--- src/rtl/if_stage.sv ---
// Instruction-fetch stage: owns the PC and the IF/ID pipeline register.
// Priority per edge is redirect (flush to NOP) > stall (hold) > fetch.
module if_stage #(
   parameter logic [31:0] RESET_PC = 32'h0000_0000,
   parameter logic [31:0] NOP_WORD = 32'h0000_0000
) (
   input  logic        clk,
   input  logic        rst_n,
   input  logic        stall,
   input  logic        redirect,
   input  logic [31:0] redirect_pc,
   output logic [31:0] imem_pc,
   input  logic [31:0] imem_instr,
   output logic [31:0] if_id_instr,
   output logic [31:0] if_id_pc,
   output logic [31:0] if_id_pc_plus4,
   output logic        if_id_valid,
   output logic [31:0] fetch_count
);

   localparam logic [31:0] WORD_MASK = 32'hFFFF_FFFC;
   localparam logic [31:0] PC_INIT   = RESET_PC & WORD_MASK;

   typedef enum logic [1:0] {
      OP_FETCH = 2'd0,
      OP_HOLD  = 2'd1,
      OP_FLUSH = 2'd2
   } op_t;

   op_t         op;
   logic [31:0] pc_q;
   logic [31:0] pc_d;
   logic [31:0] pc_plus4;
   logic [31:0] instr_q;
   logic [31:0] instr_d;
   logic [31:0] id_pc_q;
   logic [31:0] id_pc_d;
   logic [31:0] id_pc4_q;
   logic [31:0] id_pc4_d;
   logic        valid_q;
   logic        valid_d;
   logic [31:0] count_q;
   logic [31:0] count_d;

   assign pc_plus4 = pc_q + 32'd4;

   always_comb begin
      op = OP_FETCH;
      if (redirect) begin
         op = OP_FLUSH;
      end else if (stall) begin
         op = OP_HOLD;
      end
   end

   always_comb begin
      pc_d     = pc_q;
      instr_d  = instr_q;
      id_pc_d  = id_pc_q;
      id_pc4_d = id_pc4_q;
      valid_d  = valid_q;
      count_d  = count_q;
      case (op)
         OP_FETCH: begin
            pc_d     = pc_plus4;
            instr_d  = imem_instr;
            id_pc_d  = pc_q;
            id_pc4_d = pc_plus4;
            valid_d  = 1'b1;
            count_d  = count_q + 32'd1;
         end
         // squashed slot carries no PC so decode never sees a stale address
         OP_FLUSH: begin
            pc_d     = redirect_pc & WORD_MASK;
            instr_d  = NOP_WORD;
            id_pc_d  = 32'd0;
            id_pc4_d = 32'd0;
            valid_d  = 1'b0;
         end
         default: begin
         end
      endcase
   end

   always_ff @(posedge clk or negedge rst_n) begin
      if (!rst_n) begin
         pc_q     <= PC_INIT;
         instr_q  <= NOP_WORD;
         id_pc_q  <= 32'd0;
         id_pc4_q <= 32'd0;
         valid_q  <= 1'b0;
         count_q  <= 32'd0;
      end else begin
         pc_q     <= pc_d;
         instr_q  <= instr_d;
         id_pc_q  <= id_pc_d;
         id_pc4_q <= id_pc4_d;
         valid_q  <= valid_d;
         count_q  <= count_d;
      end
   end

   assign imem_pc        = pc_q;
   assign if_id_instr    = instr_q;
   assign if_id_pc       = id_pc_q;
   assign if_id_pc_plus4 = id_pc4_q;
   assign if_id_valid    = valid_q;
   assign fetch_count    = count_q;

endmodule

--- config.mk ---
export PLATFORM = asap7
export DESIGN_NAME = if_stage
export DESIGN_NICKNAME = d
export VERILOG_FILES = /design/src/rtl/if_stage.sv
export SDC_FILE = /design/constraint.sdc
export NUM_CORES = 1
export LEC_CHECK = 0
export BUFFER_PORTS_ARGS = -buffer_cell BUFx2_ASAP7_75t_R
export CORE_MARGIN = 0.75
export CORE_UTILIZATION = 40
export CORNER = WC
export CTS_CLUSTER_SIZE = 40
export DETAILED_ROUTE_END_ITERATION = 6
export PLACE_DENSITY = 0.67
export REMOVE_ABC_BUFFERS = 1
export SLEW_MARGIN = 10
export SYNTH_ARGS = -nofsm -noshare
export SYNTH_HDL_FRONTEND = slang
export SYNTH_SLANG_ARGS = --single-unit
--- constraint.sdc ---
# times in ps, capacitances in fF
create_clock -name clk -period 460 [get_ports clk]
set_input_delay 92 -clock clk [delete_from_list [all_inputs] [get_ports clk]]
set_output_delay 92 -clock clk [all_outputs]
set_load 3 [all_outputs]
==> metrics.txt <==
P_sw=0.254 mW; cell count after placement=1347; Worst Tran Pin Value=232 ps; Die Span Y=between 15 and 20 µm; failing checks=setup timing; post-synthesis instance area=118 µm²; detailed-routing wirelength on M2=1030 µm; max cap viols=0; pwr/cell area=5060 mW/mm²; Final Hold Vio Count=0; n_diodes=0; slew margin rel.=27.4%; first-pass GRT wire length=4190 µm; share of layout cells above drive strength 1=43.6%; vias in the first global route=between 8000 and 9000; critical path's slowest cell=OR5x2; Max Root-Sink Buffers=2; Final WS setup=-17.4 ps; critical-path maximum fanout=4; post-route antenna net violation count=0; flops & latches, synth=156; Synth top cells by count=INVx1, DFFASRHQNx1, AND2x2, BUFx2, AO21x1; Final setup viols=32; kind of critical path=reg -> reg; Internal=0.519 mW; Worst Setup Start Kind=register; predominant post-synthesis flop cell=DFFASRHQNx1; Starting Density=40.5%; top-area cell type share of the netlist area=50.0%; Worst-Skew Late Latency=124 ps; worst path required time=550 ps; VDD IR max=approximately 2.3 mV; Die ar.=349 µm²; DR vias=8959; CTS tree=built; first-pass detailed-route iteration total=4; Post-route DRC=0; most area-consuming cells after synthesis=DFFASRHQNx1, AND2x2, INVx1; f_max=between 2000 and 2500 MHz; M3 routed WL=1290 µm; post-route setup TNS=-231 ps; Min Clock Period, post-route=around 480 ps; sequential area share after synthesis=50.0%; Netlist cell types=37; Reg clk slew, reported paths=about 25 ps; largest net degree at the start of global routing=79; Worst Skew=8.62 ps; Layout area overhead=29.5%; Slew Limit Fails=0; cell count along the critical path=6; Final GP Congestion=between 0.5 and 0.6; wire per inst=1.95 µm; Crit path largest cell delay=98 ps; clk root buf=BUFx4; die width=between 15 and 20 µm; drt via density=6.39; Gate power share=between 20 and 30%; M4 wire length=316 µm; Syn Area/Cell=0.140 µm²; Critical path origin=imem_pc[6]; flop-to-flop setup slack=-17 ps; num rows=63; Top-Level Pins=229; Reg2Reg Launch Point=imem_pc[6]; 1st-iter DRT viols=279; CP top delay family=simple AND/OR/NAND/NOR gates; synth warn=1; sw frac=32.8%; hold_sp=redirect_pc[18]; Post-Route Utilization=52.4%; Worst Setup End Kind=register; outcome=finished with violations; Static Leakage=1550 nW; Mapped Cells=around 850; TritonCTS Buffers=17; IO buf count=224; CP endpoint=if_id_pc_plus4[30]; Worst Reg-to-Reg Cells=6; drt total wl=around 2700 µm; post-DP HPWL=2010 µm; most frequent cell after synthesis=INVx1; Clock Power Share=between 30% and 40%; gr usage total=around a tenth; leading area contributor after synthesis=DFFASRHQNx1; Worst Hold Class=in -> reg; clock sinks=156; core area=292 µm²; RSZ-0062 raised after global routing=yes; Critical path buffers and inverters=1; GRT Residual Overflow=0; H-tree depth=4; Seq pwr share=36.2%; nets=1332; R2R Path End=if_id_pc_plus4[30]; cell chain of the critical path=OR5x1, OR5x2, OR3x1, BUFx3, XNOR2x2, AO22x1; Non-Filler Instances=1401; period utilization=104%; Arr. time, crit path=567 ps; Post-synth ARST share=100%
[registers in the layout, indices dropped and copies added (netlist names)]
register / cells
fetch_count: 32
if_id_instr: 32
if_id_pc: 31
if_id_pc_plus4: 30
imem_pc: 30
if_id_valid: 1
[per-layer routing]
| metal | global-route usage (%) | part of all wire, % | vias up |
|---|---|---|---|
| M5 | 2.23 | 3.2 | 2 |
| M6 | 0 | 0 | 0 |
| M2 | 22.3 | 38 | 4943 |
| M7 | 0 | 0 | - |
| M3 | 18.9 | 47 | 543 |
| M1 | - | - | 3359 |
| M4 | 3.38 | 12 | 112 |
[power by group through the flow]
| stage | registers, mW | clock network, mW | logic (mW) |
|---|---|---|---|
| global placement | 0.285 | 0 | 0.210 |
| detailed placement | 0.285 | 0 | 0.211 |
| global route | 0.282 | 0.296 | 0.224 |
| CTS | 0.280 | 0.285 | 0.213 |
| floorplan | 0.291 | 0 | 0.122 |
| finish | 0.280 | 0.281 | 0.212 |
[stage by stage]
stage / hold WS (ps) / cell area (µm²) / worst slack (ps) / total power [mW]
after global placement: 92.6 / 146 / -64.1 / 0.494
final: 7.78 / 153 / -17.4 / 0.774
after CTS: 0.684 / 152 / -19.8 / 0.779
after global routing: 0.449 / 153 / -27.4 / 0.802
after detailed placement: 92.5 / 146 / -66.5 / 0.496
after floorplan: 63.8 / 118 / -126 / 0.412
[repair_timing]
action,in CTS,in global routing
setup buffers,4,4
endpoints found under the hold margin,69,5
setup endpoints to repair,46,56
pin swaps,23,22
gates resized for setup,14,13
hold buffers,13,3
[how the worst min path moves through the flow]
stage | to | slack [ps] | cells after the start
2_1_floorplan | fetch_count[0] | 64 | 0
3_3_place_gp | if_id_pc[29] | 93 | 1
3_5_place_dp | if_id_pc[29] | 93 | 1
4_1_cts | imem_pc[14] | 0.7 | 2
5_1_grt | imem_pc[24] | 0.4 | 2
6_report | imem_pc[18] | 8 | 2
[layout by cell type, fill, tap and decap left out, types with 27 or more instances in the layout]
cell           n
OA211x2       36
AND2x2        88
NAND2x1       40
XNOR2x2       27
TIEHIx1      156
BUFx2        291
DFFASRHQNx1  156
AO21x1        61
OR3x1         33
INVx1        158
[cell type report]
| type | count | area, µm² |
|---|---|---|
| Multi-Input combinational cell | 438 | 45.4 |
| Clock inverter | 8 | 0.671 |
| Timing Repair Buffer | 332 | 25.8 |
| Fill cell | 1632 | 139 |
| Inverter | 161 | 7.10 |
| Tie cell | 158 | 6.91 |
| Clock buffer | 22 | 4.36 |
| Sequential cell | 156 | 59.1 |
| Tap cell | 126 | 3.67 |
[kinds of logic (layout without fill, tap and decap cells)]
family / after synthesis / after routing / synth area share (%)
AO/OA/AOI/OAI: 167 / 167 / 15.6
XOR/XNOR: 30 / 30 / 4.08
buffers and inverters: 251 / 523 / 11.7
flip-flops: 156 / 156 / 50.0
other: 2 / 158 / 0.0740
AND/OR/NAND/NOR: 241 / 241 / 18.6
Power figures use the tool's default switching activity.
